==> config.mk <==
export PLATFORM = ihp-sg13g2
export DESIGN_NAME = score_board_bcd_flat
export DESIGN_NICKNAME = d
export VERILOG_FILES = /design/src/rtl/score_board_bcd_if.sv /design/src/rtl/score_board_bcd.sv /design/src/flat_wrapper.sv
export SDC_FILE = /design/constraint.sdc
export NUM_CORES = 1
export LEC_CHECK = 0
export BUFFER_PORTS_ARGS = -buffer_cell sg13g2_buf_4
export CAP_MARGIN = 10
export CORE_MARGIN = 20
export CORE_UTILIZATION = 39
export CTS_BUF_LIST = sg13g2_buf_16
export CTS_CLUSTER_DIAMETER = 50
export DETAILED_ROUTE_END_ITERATION = 16
export GPL_TIMING_DRIVEN = 0
export PLACE_DENSITY_LB_ADDON = 0.3
export SLEW_MARGIN = 40
export SYNTH_ARGS = -nofsm -noshare
export SYNTH_HDL_FRONTEND = slang
export SYNTH_SLANG_ARGS = --single-unit
==> constraint.sdc <==
create_clock -name clk -period 2.7 [get_ports clk]
set_input_delay 0.27 -clock clk [delete_from_list [all_inputs] [get_ports clk]]
set_output_delay 0.27 -clock clk [all_outputs]
set_load 0.05 [all_outputs]
==> src/rtl/score_board_bcd_if.sv <==
// Event and score bundle between the collision detectors, the score keeper and the renderers.
interface score_board_bcd_if #(
  parameter int unsigned DIGITS = 5
);
  logic                  collision_aliens_missile;
  logic                  collision_ship_missile;
  logic                  bonus_hit;
  logic                  new_game;
  logic                  startOfFrame;
  logic [4*DIGITS-1:0]   score_bcd;
  logic [4*DIGITS-1:0]   hiscore_bcd;
  logic                  new_high;
  logic                  saturated;

  modport master (
    output collision_aliens_missile, collision_ship_missile, bonus_hit, new_game, startOfFrame,
    input  score_bcd, hiscore_bcd, new_high, saturated
  );

  modport slave (
    input  collision_aliens_missile, collision_ship_missile, bonus_hit, new_game, startOfFrame,
    output score_bcd, hiscore_bcd, new_high, saturated
  );
endinterface

==> src/rtl/score_board_bcd.sv <==
// BCD score keeper: edge-qualified events, single-stage BCD add/subtract with clamping,
// and a high-score register updated on frame start.
module score_board_bcd #(
  parameter int unsigned DIGITS       = 5,
  parameter int unsigned ALIEN_PTS    = 10,
  parameter int unsigned SHIP_PENALTY = 50,
  parameter int unsigned BONUS_PTS    = 100
) (
  input  logic               clk,
  input  logic               reset,
  score_board_bcd_if.slave   bus
);
  localparam int unsigned W  = 4 * DIGITS;
  localparam int unsigned WX = 4 * (DIGITS + 1);

  function automatic logic [WX-1:0] to_bcd(input int unsigned v);
    logic [WX-1:0] r;
    int unsigned   x;
    r = '0;
    x = v;
    for (int unsigned i = 0; i < DIGITS + 1; i++) begin
      r[4*i +: 4] = 4'(x % 10);
      x           = x / 10;
    end
    return r;
  endfunction

  function automatic logic [WX:0] bcd_add(input logic [WX-1:0] a, input logic [WX-1:0] b,
                                          input logic cin);
    logic [WX-1:0] s;
    logic          c;
    logic [4:0]    t;
    s = '0;
    c = cin;
    for (int unsigned i = 0; i < DIGITS + 1; i++) begin
      t = {1'b0, a[4*i +: 4]} + {1'b0, b[4*i +: 4]} + {4'b0, c};
      if (t > 5'd9) begin
        t = t + 5'd6;
        c = 1'b1;
      end else begin
        c = 1'b0;
      end
      s[4*i +: 4] = t[3:0];
    end
    return {c, s};
  endfunction

  function automatic logic [WX-1:0] nines(input logic [WX-1:0] x);
    logic [WX-1:0] r;
    r = '0;
    for (int unsigned i = 0; i < DIGITS + 1; i++) r[4*i +: 4] = 4'd9 - x[4*i +: 4];
    return r;
  endfunction

  localparam logic [WX-1:0] ALIEN_BCD = to_bcd(ALIEN_PTS);
  localparam logic [WX-1:0] SHIP_BCD  = to_bcd(SHIP_PENALTY);
  localparam logic [WX-1:0] BONUS_BCD = to_bcd(BONUS_PTS);

  logic          a_prev_q, s_prev_q, b_prev_q;
  logic [W-1:0]  score_q, score_d;
  logic [W-1:0]  hiscore_q;
  logic          new_high_q, sat_q, sat_set_d;
  logic          fire_a, fire_s, fire_b;
  logic [WX-1:0] sum1, sum2;
  logic [WX:0]   diff;

  assign fire_a = bus.collision_aliens_missile & ~a_prev_q;
  assign fire_s = bus.collision_ship_missile   & ~s_prev_q;
  assign fire_b = bus.bonus_hit                & ~b_prev_q;

  // One extra digit holds the full net result; adding the 9's complement plus one
  // leaves a carry out exactly when the net is non-negative.
  always_comb begin
    score_d   = score_q;
    sat_set_d = 1'b0;
    sum1 = WX'(bcd_add({4'b0, score_q}, fire_a ? ALIEN_BCD : '0, 1'b0));
    sum2 = WX'(bcd_add(sum1, fire_b ? BONUS_BCD : '0, 1'b0));
    diff = bcd_add(sum2, nines(fire_s ? SHIP_BCD : '0), 1'b1);
    if (!diff[WX]) begin
      score_d = '0;
    end else if (diff[WX-1 -: 4] != 4'd0) begin
      score_d   = {DIGITS{4'h9}};
      sat_set_d = 1'b1;
    end else begin
      score_d = diff[W-1:0];
    end
  end

  always_ff @(posedge clk) begin
    if (reset) begin
      a_prev_q   <= 1'b0;
      s_prev_q   <= 1'b0;
      b_prev_q   <= 1'b0;
      score_q    <= '0;
      hiscore_q  <= '0;
      new_high_q <= 1'b0;
      sat_q      <= 1'b0;
    end else begin
      a_prev_q <= bus.collision_aliens_missile;
      s_prev_q <= bus.collision_ship_missile;
      b_prev_q <= bus.bonus_hit;
      // Valid BCD orders like binary, so a plain compare on the packed nibbles suffices.
      if (bus.startOfFrame) begin
        if (score_q > hiscore_q) begin
          hiscore_q  <= score_q;
          new_high_q <= 1'b1;
        end else begin
          new_high_q <= 1'b0;
        end
      end
      if (bus.new_game) begin
        score_q <= '0;
        sat_q   <= 1'b0;
      end else begin
        score_q <= score_d;
        sat_q   <= sat_q | sat_set_d;
      end
    end
  end

  assign bus.score_bcd   = score_q;
  assign bus.hiscore_bcd = hiscore_q;
  assign bus.new_high    = new_high_q;
  assign bus.saturated   = sat_q;
endmodule

==> src/flat_wrapper.sv <==
// flat-port wrapper written by rule: the top's interface ports become plain ports
module score_board_bcd_flat 
#(
  parameter int unsigned DIGITS       = 5,
  parameter int unsigned ALIEN_PTS    = 10,
  parameter int unsigned SHIP_PENALTY = 50,
  parameter int unsigned BONUS_PTS    = 100
)
  (clk, reset, bus_collision_aliens_missile, bus_collision_ship_missile, bus_bonus_hit, bus_new_game, bus_startOfFrame, bus_score_bcd, bus_hiscore_bcd, bus_new_high, bus_saturated);
  score_board_bcd_if #(.DIGITS(DIGITS)) bus_i ();
  input  logic clk;
  input  logic reset;
  input wire logic [$bits(bus_i.collision_aliens_missile)-1:0] bus_collision_aliens_missile;
  input wire logic [$bits(bus_i.collision_ship_missile)-1:0] bus_collision_ship_missile;
  input wire logic [$bits(bus_i.bonus_hit)-1:0] bus_bonus_hit;
  input wire logic [$bits(bus_i.new_game)-1:0] bus_new_game;
  input wire logic [$bits(bus_i.startOfFrame)-1:0] bus_startOfFrame;
  output wire logic [$bits(bus_i.score_bcd)-1:0] bus_score_bcd;
  output wire logic [$bits(bus_i.hiscore_bcd)-1:0] bus_hiscore_bcd;
  output wire logic [$bits(bus_i.new_high)-1:0] bus_new_high;
  output wire logic [$bits(bus_i.saturated)-1:0] bus_saturated;
  assign bus_i.collision_aliens_missile = bus_collision_aliens_missile;
  assign bus_i.collision_ship_missile = bus_collision_ship_missile;
  assign bus_i.bonus_hit = bus_bonus_hit;
  assign bus_i.new_game = bus_new_game;
  assign bus_i.startOfFrame = bus_startOfFrame;
  assign bus_score_bcd = bus_i.score_bcd;
  assign bus_hiscore_bcd = bus_i.hiscore_bcd;
  assign bus_new_high = bus_i.new_high;
  assign bus_saturated = bus_i.saturated;
  score_board_bcd #(.DIGITS(DIGITS), .ALIEN_PTS(ALIEN_PTS), .SHIP_PENALTY(SHIP_PENALTY), .BONUS_PTS(BONUS_PTS)) u_core (.clk(clk), .reset(reset), .bus(bus_i));
endmodule
==> qor.csv, run 1 <==
stage;metric;value;unit
timing;tightest_slew;328;ps
timing;fin_crit;2570;ps
floorplanning;die_area;29100;um^2
timing;fin_setup_tns;0;ps
power_and_ir_drop;p_seq_share;40.9;%
global_route;antenna_found_initial;0;
power_and_ir_drop;intPower;1.68;mW
timing;finalClockSkew;4.80;ps
floorplanning;die_w;171;um
timing;final.setup.worst_slack;134;ps
critical_path;arrival;2590;ps
global_route;grt_max_degree;9;
finish;antennaDiodeCount;0;
placement;detailedPlace.worstSlack;-77.0;ps
yosys;postSynthAreaPerCell;12.9;um^2
yosys;synth_comb_area_leader;simple AND/OR/NAND/NOR gates;
power_and_ir_drop;p_sw_share;29.1;%
cts;holdBufCountCts;0;
finish;regArea;2200;um^2
floorplanning;n_tap_cell;0;
timing;fmax;390;MHz
route;route.metal4.wl;813;um
yosys;synth_compound_area_share;22.3;%
timing;slew_headroom;86.9;%
route;via_count;4002;
finish;n_fill_cell;998;
timing;fin_crit_sh;95.0;%
power_and_ir_drop;peakVddDrop;3610;uV
timing;setup_viol;0;
cts;clk_pin_slew;20;ps
yosys;synth_seq_area_share;33.1;%
timing;whs;267;ps
worst_hold_path;hold_start;bus_collision_ship_missile;
route;wirelength;16.3;mm
yosys;synth-simple-area-share;30.1;%
power_and_ir_drop;p_switching;692;uW
route;drt-initial-drc-count;215;
critical_path;reg2reg_from;u_core.bus.score_bcd[1]$_SDFF_PP0_;
cts;clockBufferDepth;2;
critical_path;worst-setup-path-type;reg -> reg;
route;viasPerCell;6.12;
power_and_ir_drop;total_power;2.38;mW
finish;multi_input_area;3960;um^2
power_and_ir_drop;p_per_area;283;nW/um^2
cts;cts-root-buf;buf_16;
critical_path;end_kind;flip-flop;
timing;hold_violations;0;
yosys;yosysTopAreaCellShare;33.1;%
run_status;status;complete, no violations;
floorplanning;start_util;40.9;%
flow_run;cap_viol_max_count;0;
critical_path;cp-start-kind;flip-flop;
placement;globalplace.congestion;0.496;
route;metal3_length;7.24;mm
floorplanning;rows;33;
route;wl_metal2;8.26;mm
route;drtAntennaViolNets;0;
yosys;netlist_area;6660;um^2
worst_hold_path;worstHoldPathType;in -> reg;
yosys;ys_types;35;
placement;dp_hpwl;12.9;mm
finish;area_growth;25.8;%
placement;io_buffers;47;
global_route;grt_pass1_wl;25.5;mm
critical_path;path_max_fanout;8;
yosys;yosys_register_bits;45;
yosys;ys_top_cells_by_area;dfrbpq_1 33%, o21ai_1 8.7%, a21oi_1 8.0%, nand2_1 5.2%, nor2_1 4.9%;
placement;place_area;7910;um^2
timing;drv_fanout;0;
power_and_ir_drop;power_frac_clock;30.0;%
timing;drv_slew;0;
route;drc_errors;0;
global_route;grt_pass1_vias;3953;
yosys;synth_xor_area_share;4.36;%
cts;cts-htree-levels;3;
power_and_ir_drop;power_frac_comb;29.1;%
yosys;synthCells;515;
finish;layout_commonest_cell;o21ai_1;
floorplanning;die_h;171;um
finish;final_cell_area;8380;um^2
critical_path;cp.required;2720;ps
cts;clkLatencyLatePin;160;ps
global_route;grt_util_all_layers;7.68;%
floorplanning;core_area;16300;um^2
finish;final_nets;660;
critical_path;cp-startpoint;u_core.bus.score_bcd[1]$_SDFF_PP0_;
yosys;synthMuxAreaShare;2.45;%
route;avgRoutedWirePerCell;24.9;um
cts;tritoncts;done;
yosys;yosys.area.top_type;dfrbpq_1;
route;dr.pass1.iters;5;
cts;cts_made_buffers;9;
global_route;grt_overflow;0;
yosys;ys_warn_count;1;
finish;final_cell_mix;64 x o21ai_1, 61 x buf_1, 59 x a21oi_1, 51 x buf_4, 48 x nand2_1;
finish;layout-drive-gt1-share;13.9;%
floorplanning;io_pins;49;
cts;clock-sinks;45;
power_and_ir_drop;leakage;534;nW
## layout make-up
| cell class | count | area share, % |
|---|---|---|
| Buffer | 46 | 4.63 |
| Clock buffer | 9 | 4.87 |
| Clock inverter | 3 | 0.195 |
| Inverter | 21 | 1.36 |
| Multi-Input combinational cell | 402 | 47.3 |
| Sequential cell | 45 | 26.3 |
| Tie cell | 45 | 3.90 |
| Timing Repair Buffer | 83 | 11.5 |
## cell usage after synthesis (all sizes together)
cell	n
a21oi	63
a22oi	8
dfrbpq	45
nor2	45
and2	12
nor3	18
nand4	5
xor2	11
a221oi	13
or3	4
o21ai	64
tiehi	1
and4	2
inv	21
nor4	11
buf	46
nand2	48
nor2b	22
nand3b	2
nand3	16
or2	7
mux2	9
or4	4
nand2b	20
xnor2	9
and3	6
a21o	3
## power groups by stage
stage / registers, mW / logic [mW] / clock network (mW)
after floorplan: 1.02 / 0.389 / 0
after global placement: 0.979 / 0.602 / 0
after detailed placement: 0.980 / 0.659 / 0
after CTS: 0.973 / 0.662 / 0.726
after global routing: 0.976 / 0.746 / 0.751
final: 0.973 / 0.691 / 0.713
## critical path: stages, from the launching register on
cell,delay (ps)
dfrbpq_1,200
buf_8,90
o21ai_1,70
buf_4,90
buf_1,140
a21o_2,180
a21oi_2,130
mux2_1,220
o21ai_1,120
buf_1,110
buf_1,150
nor2_1,100
and3_1,130
nor3_2,120
buf_4,170
nand2b_2,50
buf_4,90
buf_2,160
a221oi_1,110
## kinds of logic (layout without fill, tap and decap cells)
kind of cell / after synthesis / count (layout)
AO/OA/AOI/OAI: 151 / 151
flip-flops: 45 / 45
buffers and inverters: 67 / 162
XOR/XNOR: 20 / 20
other: 1 / 45
AND/OR/NAND/NOR: 222 / 222
multiplexers: 9 / 9
## final timing paths
kind / endpoint / depth (start not counted) / slack, ps
worst max register to register: u_core.bus.score_bcd[10]$_SDFF_PP0_ / 18 / 130
worst min-delay path: u_core.s_prev_q$_SDFF_PP0_ / 2 / 270
worst max-delay path: u_core.bus.score_bcd[10]$_SDFF_PP0_ / 18 / 130
worst min register to register: u_core.bus.saturated$_SDFF_PP0_ / 2 / 290
## state kept, by name, summed over array words and instances, names as in the netlist
name                    cells
u_core.bus.hiscore_bcd     20
u_core.bus.new_high         1
u_core.bus.score_bcd       20
u_core.b_prev_q             1
u_core.s_prev_q             1
u_core.a_prev_q             1
u_core.bus.saturated        1
## per-stage QoR
step | util (%) | cells
floorplan | - | 559
global placement | 47.1 | 606
detailed placement | 48.5 | 639
CTS | 51.2 | 651
global route | 51.5 | 654
finish | 51.5 | 654
## layer usage
metal	global-route usage, %	part of all wire (%)	up-vias
Metal3	12.1	44	137
Metal5	0	0.025	-
Metal4	0.425	5.0	2
Metal2	19.0	51	1803
Metal1	-	-	2060
## what timing repair did
item / in CTS / in global routing
setup buffers: 0 / 3
gates resized for setup: 1 / 10
endpoints found under the hold margin: 0 / 0
endpoints found under the setup margin: 8 / 26
pin swaps: 0 / 2
(Power assumes the default switching activity.)
==> inputs of run 2 (changes only) <==
Settings changed: BUFFER_PORTS_ARGS -buffer_cell sg13g2_buf_4 to default, CORE_UTILIZATION 39 to 55, DONT_BUFFER_PORTS from default to 1.
==> run 2 against run 1 <==
  * Combinational power shrank 13%
  * Critical path type unchanged
  * Non-clock buffer count shrank 39
  * Critical endpoint unchanged
  * Wire length shrank 0.26%
  * Clock power is essentially flat
  * Die area shrank 23%
  * Sequential share of layout area grew 2.1 points
  * Final cell count shrank 6.0%
  * Worst setup slack gained 26 ps
  * Critical path depth is the same
==> qor.csv, run 2 (same netlist as run 1, synthesis figures left out) <==
stage;metric;value;unit;change
run_status;status;complete, no violations;;
global_route;grt_pass1_vias;3627;;-8.2%
critical_path;arrival;2560;ps;-30 ps
finish;final_nets;621;;-5.9%
timing;hold_violations;0;;unchanged
route;avgRoutedWirePerCell;26.5;um;+6.1%
power_and_ir_drop;p_seq_share;44.0;%;+3.1 points
floorplanning;io_pins;49;;unchanged
power_and_ir_drop;p_per_area;300;nW/um^2;+5.8%
critical_path;cp.required;2720;ps;about the same
floorplanning;die_w;150;um;-12%
cts;cts-root-buf;buf_16;;
route;wl_metal2;8.19;mm;-0.82%
cts;cts_made_buffers;9;;unchanged
route;dr.pass1.iters;5;;unchanged
power_and_ir_drop;leakage;277;nW;-48%
floorplanning;die_h;150;um;-12%
floorplanning;start_util;57.5;%;+17 points
route;viasPerCell;6.51;;+6.4%
global_route;grt_overflow;0;;unchanged
global_route;grt_util_all_layers;9.68;%;+2.0 points
route;drt-initial-drc-count;368;;+71%
power_and_ir_drop;p_switching;678;uW;-2.1%
placement;globalplace.congestion;0.500;;+0.75%
route;via_count;4004;;+0.050%
timing;slew_headroom;86.8;%;-0.16 points
timing;fin_crit_sh;94.1;%;-0.96 points
critical_path;path_max_fanout;8;;unchanged
flow_run;cap_viol_max_count;0;;unchanged
timing;finalClockSkew;2.68;ps;-2.12 ps
cts;clockBufferDepth;2;;unchanged
critical_path;reg2reg_from;u_core.bus.score_bcd[12]$_SDFF_PP0_;;
route;drc_errors;0;;unchanged
timing;fmax;394;MHz;+1.0%
floorplanning;n_tap_cell;0;;unchanged
route;metal3_length;6.94;mm;-4.1%
critical_path;cp-start-kind;flip-flop;;
route;highest_layer;Metal4;;
critical_path;worst-setup-path-type;reg -> reg;;
cts;clock-sinks;45;;unchanged
placement;dp_cells;592;;-7.4%
power_and_ir_drop;p_sw_share;29.0;%;-0.19 points
timing;drv_slew;0;;unchanged
route;drtAntennaViolNets;0;;unchanged
worst_hold_path;worstHoldPathType;in -> reg;;
floorplanning;die_area;22500;um^2;-23%
finish;antennaDiodeCount;0;;unchanged
global_route;grt_pass1_wl;24.3;mm;-4.9%
route;route.metal4.wl;1.14;mm;+40%
finish;regArea;2220;um^2;+0.58%
timing;rsz0062_at_grt;false;;
critical_path;end_kind;flip-flop;;
cts;clk_pin_slew;20;ps;about the same
finish;fin_cells;615;;-6.0%
timing;fin_crit;2540;ps;-26.0 ps
power_and_ir_drop;power_frac_clock;30.4;%;+0.4 points
finish;layout_commonest_cell;buf_1;;
worst_hold_path;hold_start;bus_bonus_hit;;
cts;clkLatencyLatePin;160;ps;about the same
cts;tritoncts;done;;
power_and_ir_drop;intPower;1.66;mW;-1.2%
floorplanning;core_area;11600;um^2;-29%
power_and_ir_drop;peakVddDrop;6590;uV;+83%
floorplanning;rows;28;;-15%
timing;whs;193;ps;-74.4 ps
route;wirelength;16.3;mm;-0.26%
finish;area_growth;17.1;%;
finish;final_cell_mix;66 x buf_1, 64 x o21ai_1, 59 x a21oi_1, 48 x nand2_1, 45 x tiehi;;
finish;fin_util;67.4;%;+16 points
placement;dp_hpwl;12.7;mm;-1.5%
global_route;grt_max_degree;9;;unchanged
finish;n_fill_cell;587;;-41%
timing;setup_viol;0;;unchanged
timing;tightest_slew;332;ps;+3.95 ps
power_and_ir_drop;power_frac_comb;25.6;%;-3.5 points
global_route;antenna_found_initial;0;;unchanged
placement;io_buffers;0;;-100%
timing;drv_fanout;0;;unchanged
finish;layout-drive-gt1-share;8.94;%;-5.0 points
critical_path;cp-startpoint;u_core.bus.score_bcd[12]$_SDFF_PP0_;;
finish;multi_input_area;3970;um^2;+0.18%
cts;cts-htree-levels;3;;unchanged
[run 2: path summary, 6_finish.rpt]
kind | depth (start not counted) | end | slack, ps
setup / recovery | 18 | u_core.bus.score_bcd[10]$_SDFF_PP0_ | 160
hold / removal | 1 | u_core.b_prev_q$_SDFF_PP0_ | 190
setup reg to reg | 18 | u_core.bus.score_bcd[10]$_SDFF_PP0_ | 160
hold reg to reg | 2 | u_core.bus.score_bcd[0]$_SDFFE_PP0P_ | 350
[run 2: power groups by stage]
stage	registers [mW]	clock network, mW	logic, mW
floorplan	1.02	0	0.389
global placement	1.04	0	0.491
detailed placement	1.04	0	0.546
CTS	1.03	0.720	0.558
global route	1.03	0.743	0.652
finish	1.03	0.712	0.600
[run 2: area by class of cell]
cell class              instances  area share (%)
flip-flops and latches         45            28.4
repair buffers                 44            4.67
plain buffers                  46            4.98
inverters                      21            1.46
clock inverters                 3           0.209
tie cells                      45            4.19
multi-input cells             402            50.8
clock buffers                   9            5.23
[run 2: metal layers]
metal	vias up	track usage (%)
Metal2	1845	25.5
Metal5	-	0
Metal1	1978	-
Metal3	181	14.2
Metal4	0	0.417
[run 2: stage by stage]
step / setup TNS, ps / power (mW) / worst slack (ps) / instance area (um^2)
after detailed placement: -3690 / 1.58 / -349 / 7220
after global routing: 0 / 2.43 / 0.635 / 7800
after CTS: 0 / 2.31 / 5.52 / 7680
after floorplan: 0 / 1.41 / 582 / 6980
after global placement: 0 / 1.53 / 92.1 / 6980
final: 0 / 2.34 / 160 / 7800
[run 2: timing repair]
action,in CTS,in global routing
gates resized for setup,13,9
setup buffers,0,11
pin swaps,0,5
hold buffers,0,0
endpoints found under the setup margin,26,31
[run 2: critical path, stage by stage, from the launching register on]
cell and delay [ps]:
dfrbpq_2 260, buf_2 130, buf_1 160, and2_1 120, buf_1 120, and4_1 190
nand2_1 70, mux2_1 150, o21ai_1 130, buf_1 120, buf_2 130, nor2_1 80
and3_1 120, nor3_2 160, buf_8 140, nand2b_2 40, buf_4 90, buf_4 110
a221oi_1 90
==> inputs of run 3 (changes only) <==
Settings changed: CORE_ASPECT_RATIO from default to 0.8.
==> run 3 against run 2 <==
  * Sequential share of layout area up 0.060 points
  * Non-clock buffer count decreased by 3
  * Clock power decreased by 0.7%
  * Register-to-register slack worse by 50 ps
  * Combinational power up 3%
  * Largest power group unchanged
  * Final cell count is 0.49% lower
  * Critical path type unchanged
  * First-iteration DRC count is 9.5% lower
  * Count of clock-buffer cells in the layout unchanged
  * Largest cell class unchanged
  * Global-route usage is essentially flat
  * Fmax is 2.0% lower
  * Wire length is 0.17% lower
  * Worst setup slack worse by 51 ps
==> qor.csv, run 3 (same netlist as run 1, synthesis figures left out) <==
stage;metric;value;unit;change
route;drt-initial-drc-count;333;;-9.5%
cts;clkLatencyLatePin;160;ps;about the same
cts;cts_made_buffers;9;;unchanged
global_route;antenna_found_initial;0;;unchanged
floorplanning;n_tap_cell;0;;unchanged
cts;clock-sinks;45;;unchanged
run_status;status;complete, no violations;;
route;wirelength;16.2;mm;-0.17%
finish;n_fill_cell;603;;+2.7%
timing;fmax;386;MHz;-2.0%
route;wl_metal2;7.91;mm;-3.5%
critical_path;path_max_fanout;8;;unchanged
floorplanning;die_h;138;um;-7.7%
power_and_ir_drop;p_per_area;302;nW/um^2;+0.68%
global_route;grt_pass1_wl;25.1;mm;+3.4%
floorplanning;start_util;57.4;%;-0.14 points
finish;final_nets;618;;-0.48%
finish;layout_commonest_cell;o21ai_1;;
cts;clk_pin_slew;20;ps;about the same
route;route.metal4.wl;956;um;-16%
timing;drv_slew;0;;unchanged
cts;clockBufferDepth;2;;unchanged
global_route;grt_max_degree;9;;unchanged
critical_path;end_kind;flip-flop;;
global_route;grt_overflow;0;;unchanged
placement;dp_cells;592;;unchanged
global_route;grt_pass1_vias;3855;;+6.3%
placement;dp_hpwl;12.5;mm;-1.4%
finish;final_cell_mix;64 x o21ai_1, 61 x buf_1, 59 x a21oi_1, 48 x nand2_1, 45 x tiehi;;
timing;slew_headroom;86.8;%;about the same
floorplanning;core_area;11600;um^2;+0.25%
critical_path;arrival;2610;ps;+50 ps
critical_path;cp-start-kind;flip-flop;;
critical_path;worst-setup-path-type;reg -> reg;;
route;drtAntennaViolNets;0;;unchanged
global_route;grt_util_all_layers;9.69;%;+0.011 points
finish;fin_cells;612;;-0.49%
timing;finalClockSkew;2.20;ps;-0.483 ps
placement;io_buffers;0;;unchanged
finish;antennaDiodeCount;0;;unchanged
cts;cts-htree-levels;3;;unchanged
route;drc_errors;0;;unchanged
floorplanning;io_pins;49;;unchanged
timing;setup_viol;0;;unchanged
placement;globalplace.congestion;0.499;;-0.10%
timing;fin_crit;2590;ps;+51.3 ps
power_and_ir_drop;leakage;280;nW;+0.96%
power_and_ir_drop;peakVddDrop;5920;uV;-10%
route;dr.pass1.iters;5;;unchanged
timing;tightest_slew;331;ps;-0.733 ps
timing;fin_crit_sh;96.0;%;+1.9 points
route;metal3_length;7.35;mm;+6.0%
worst_hold_path;worstHoldPathType;in -> reg;;
cts;cts-root-buf;buf_16;;
floorplanning;rows;25;;-11%
cts;tritoncts;done;;
timing;fin_setup_tns;0;ps;unchanged
finish;layout-drive-gt1-share;9.97;%;+1.0 points
finish;area_growth;17.0;%;about the same
flow_run;cap_viol_max_count;0;;unchanged
route;avgRoutedWirePerCell;26.5;um;+0.32%
timing;hold_violations;0;;unchanged
timing;drv_fanout;0;;unchanged
route;viasPerCell;6.55;;+0.59%
floorplanning;die_area;22600;um^2;+0.25%
critical_path;cp.required;2720;ps;about the same
floorplanning;die_w;163;um;+8.7%
route;via_count;4008;;+0.10%
-- run 3: cell types whose count changed in the layout (fill, tap and decap cells not counted), sizes merged --
cell	before	now
buf	99	96
-- run 3: stage by stage --
| step | util (%) | worst slack, ps | total power, mW | area [um^2] | hold slack (ps) |
|---|---|---|---|---|---|
| final | 67.2 | 109 | 2.36 | 7800 | 198 |
| after global routing | 67.2 | -46.1 | 2.45 | 7800 | 182 |
| after CTS | 66.1 | 35.2 | 2.32 | 7680 | 187 |
| after detailed placement | 62.2 | -323 | 1.59 | 7220 | 345 |
| after global placement | 60.1 | 140 | 1.53 | 6980 | 333 |
| after floorplan | - | 582 | 1.41 | 6980 | 307 |
-- run 3: worst paths after layout --
kind                                                           start                                    to  slack (ps)  cells past startpoint
worst max-delay path             u_core.bus.score_bcd[12]$_SDFF_PP0_   u_core.bus.score_bcd[10]$_SDFF_PP0_         110                     18
worst min register to register  u_core.bus.score_bcd[0]$_SDFFE_PP0P_  u_core.bus.score_bcd[0]$_SDFFE_PP0P_         360                      2
worst min-delay path                                   bus_bonus_hit            u_core.b_prev_q$_SDFF_PP0_         200                      1
worst max register to register   u_core.bus.score_bcd[12]$_SDFF_PP0_   u_core.bus.score_bcd[10]$_SDFF_PP0_         110                     18
-- run 3: report_power, final --
group          total (mW)  internal [mW]  switching [mW]
logic               0.619          0.228           0.392
registers            1.03          0.954          0.0753
clock network       0.707          0.487           0.219
-- run 3: final cells by class --
type / instances / area, um^2 / area share, %
Multi-Input combinational cell: 402 / 3980 / 51.0
Sequential cell: 45 / 2220 / 28.5
Clock inverter: 3 / 16.3 / 0.209
Tie cell: 45 / 327 / 4.19
Timing Repair Buffer: 41 / 347 / 4.44
Clock buffer: 9 / 408 / 5.23
Inverter: 21 / 114 / 1.47
Buffer: 46 / 388 / 4.98
-- run 3: per-layer routing --
metal | part of all wire (%) | vias to the layer above | track usage (%)
Metal5 | 0.17 | - | 0
Metal4 | 5.9 | 5 | 0.160
Metal3 | 45 | 197 | 15.7
Metal2 | 49 | 1833 | 23.8
Metal1 | - | 1973 | -
-- run 3: critical path, cell delays in order, from the launching register on --
cell and delay, ps:
dfrbpq_2 250, buf_2 130, buf_1 180, and2_1 130, buf_1 110, and4_1 190, nand2_1 70, mux2_1 150
o21ai_1 120, buf_1 120, buf_2 130, nor2_1 80, and3_1 110, nor3_2 150, buf_8 140, nand2b_2 40
buf_4 80, buf_2 150, a221oi_1 110
-- run 3: timing repair --
action                                  in CTS  in global routing
setup buffers                                0                  8
gates cloned                                 0                  0
endpoints found under the setup margin      25                 27
pin swaps                                    1                  6
hold buffers                                 0                  0
resized for setup                           15                 13
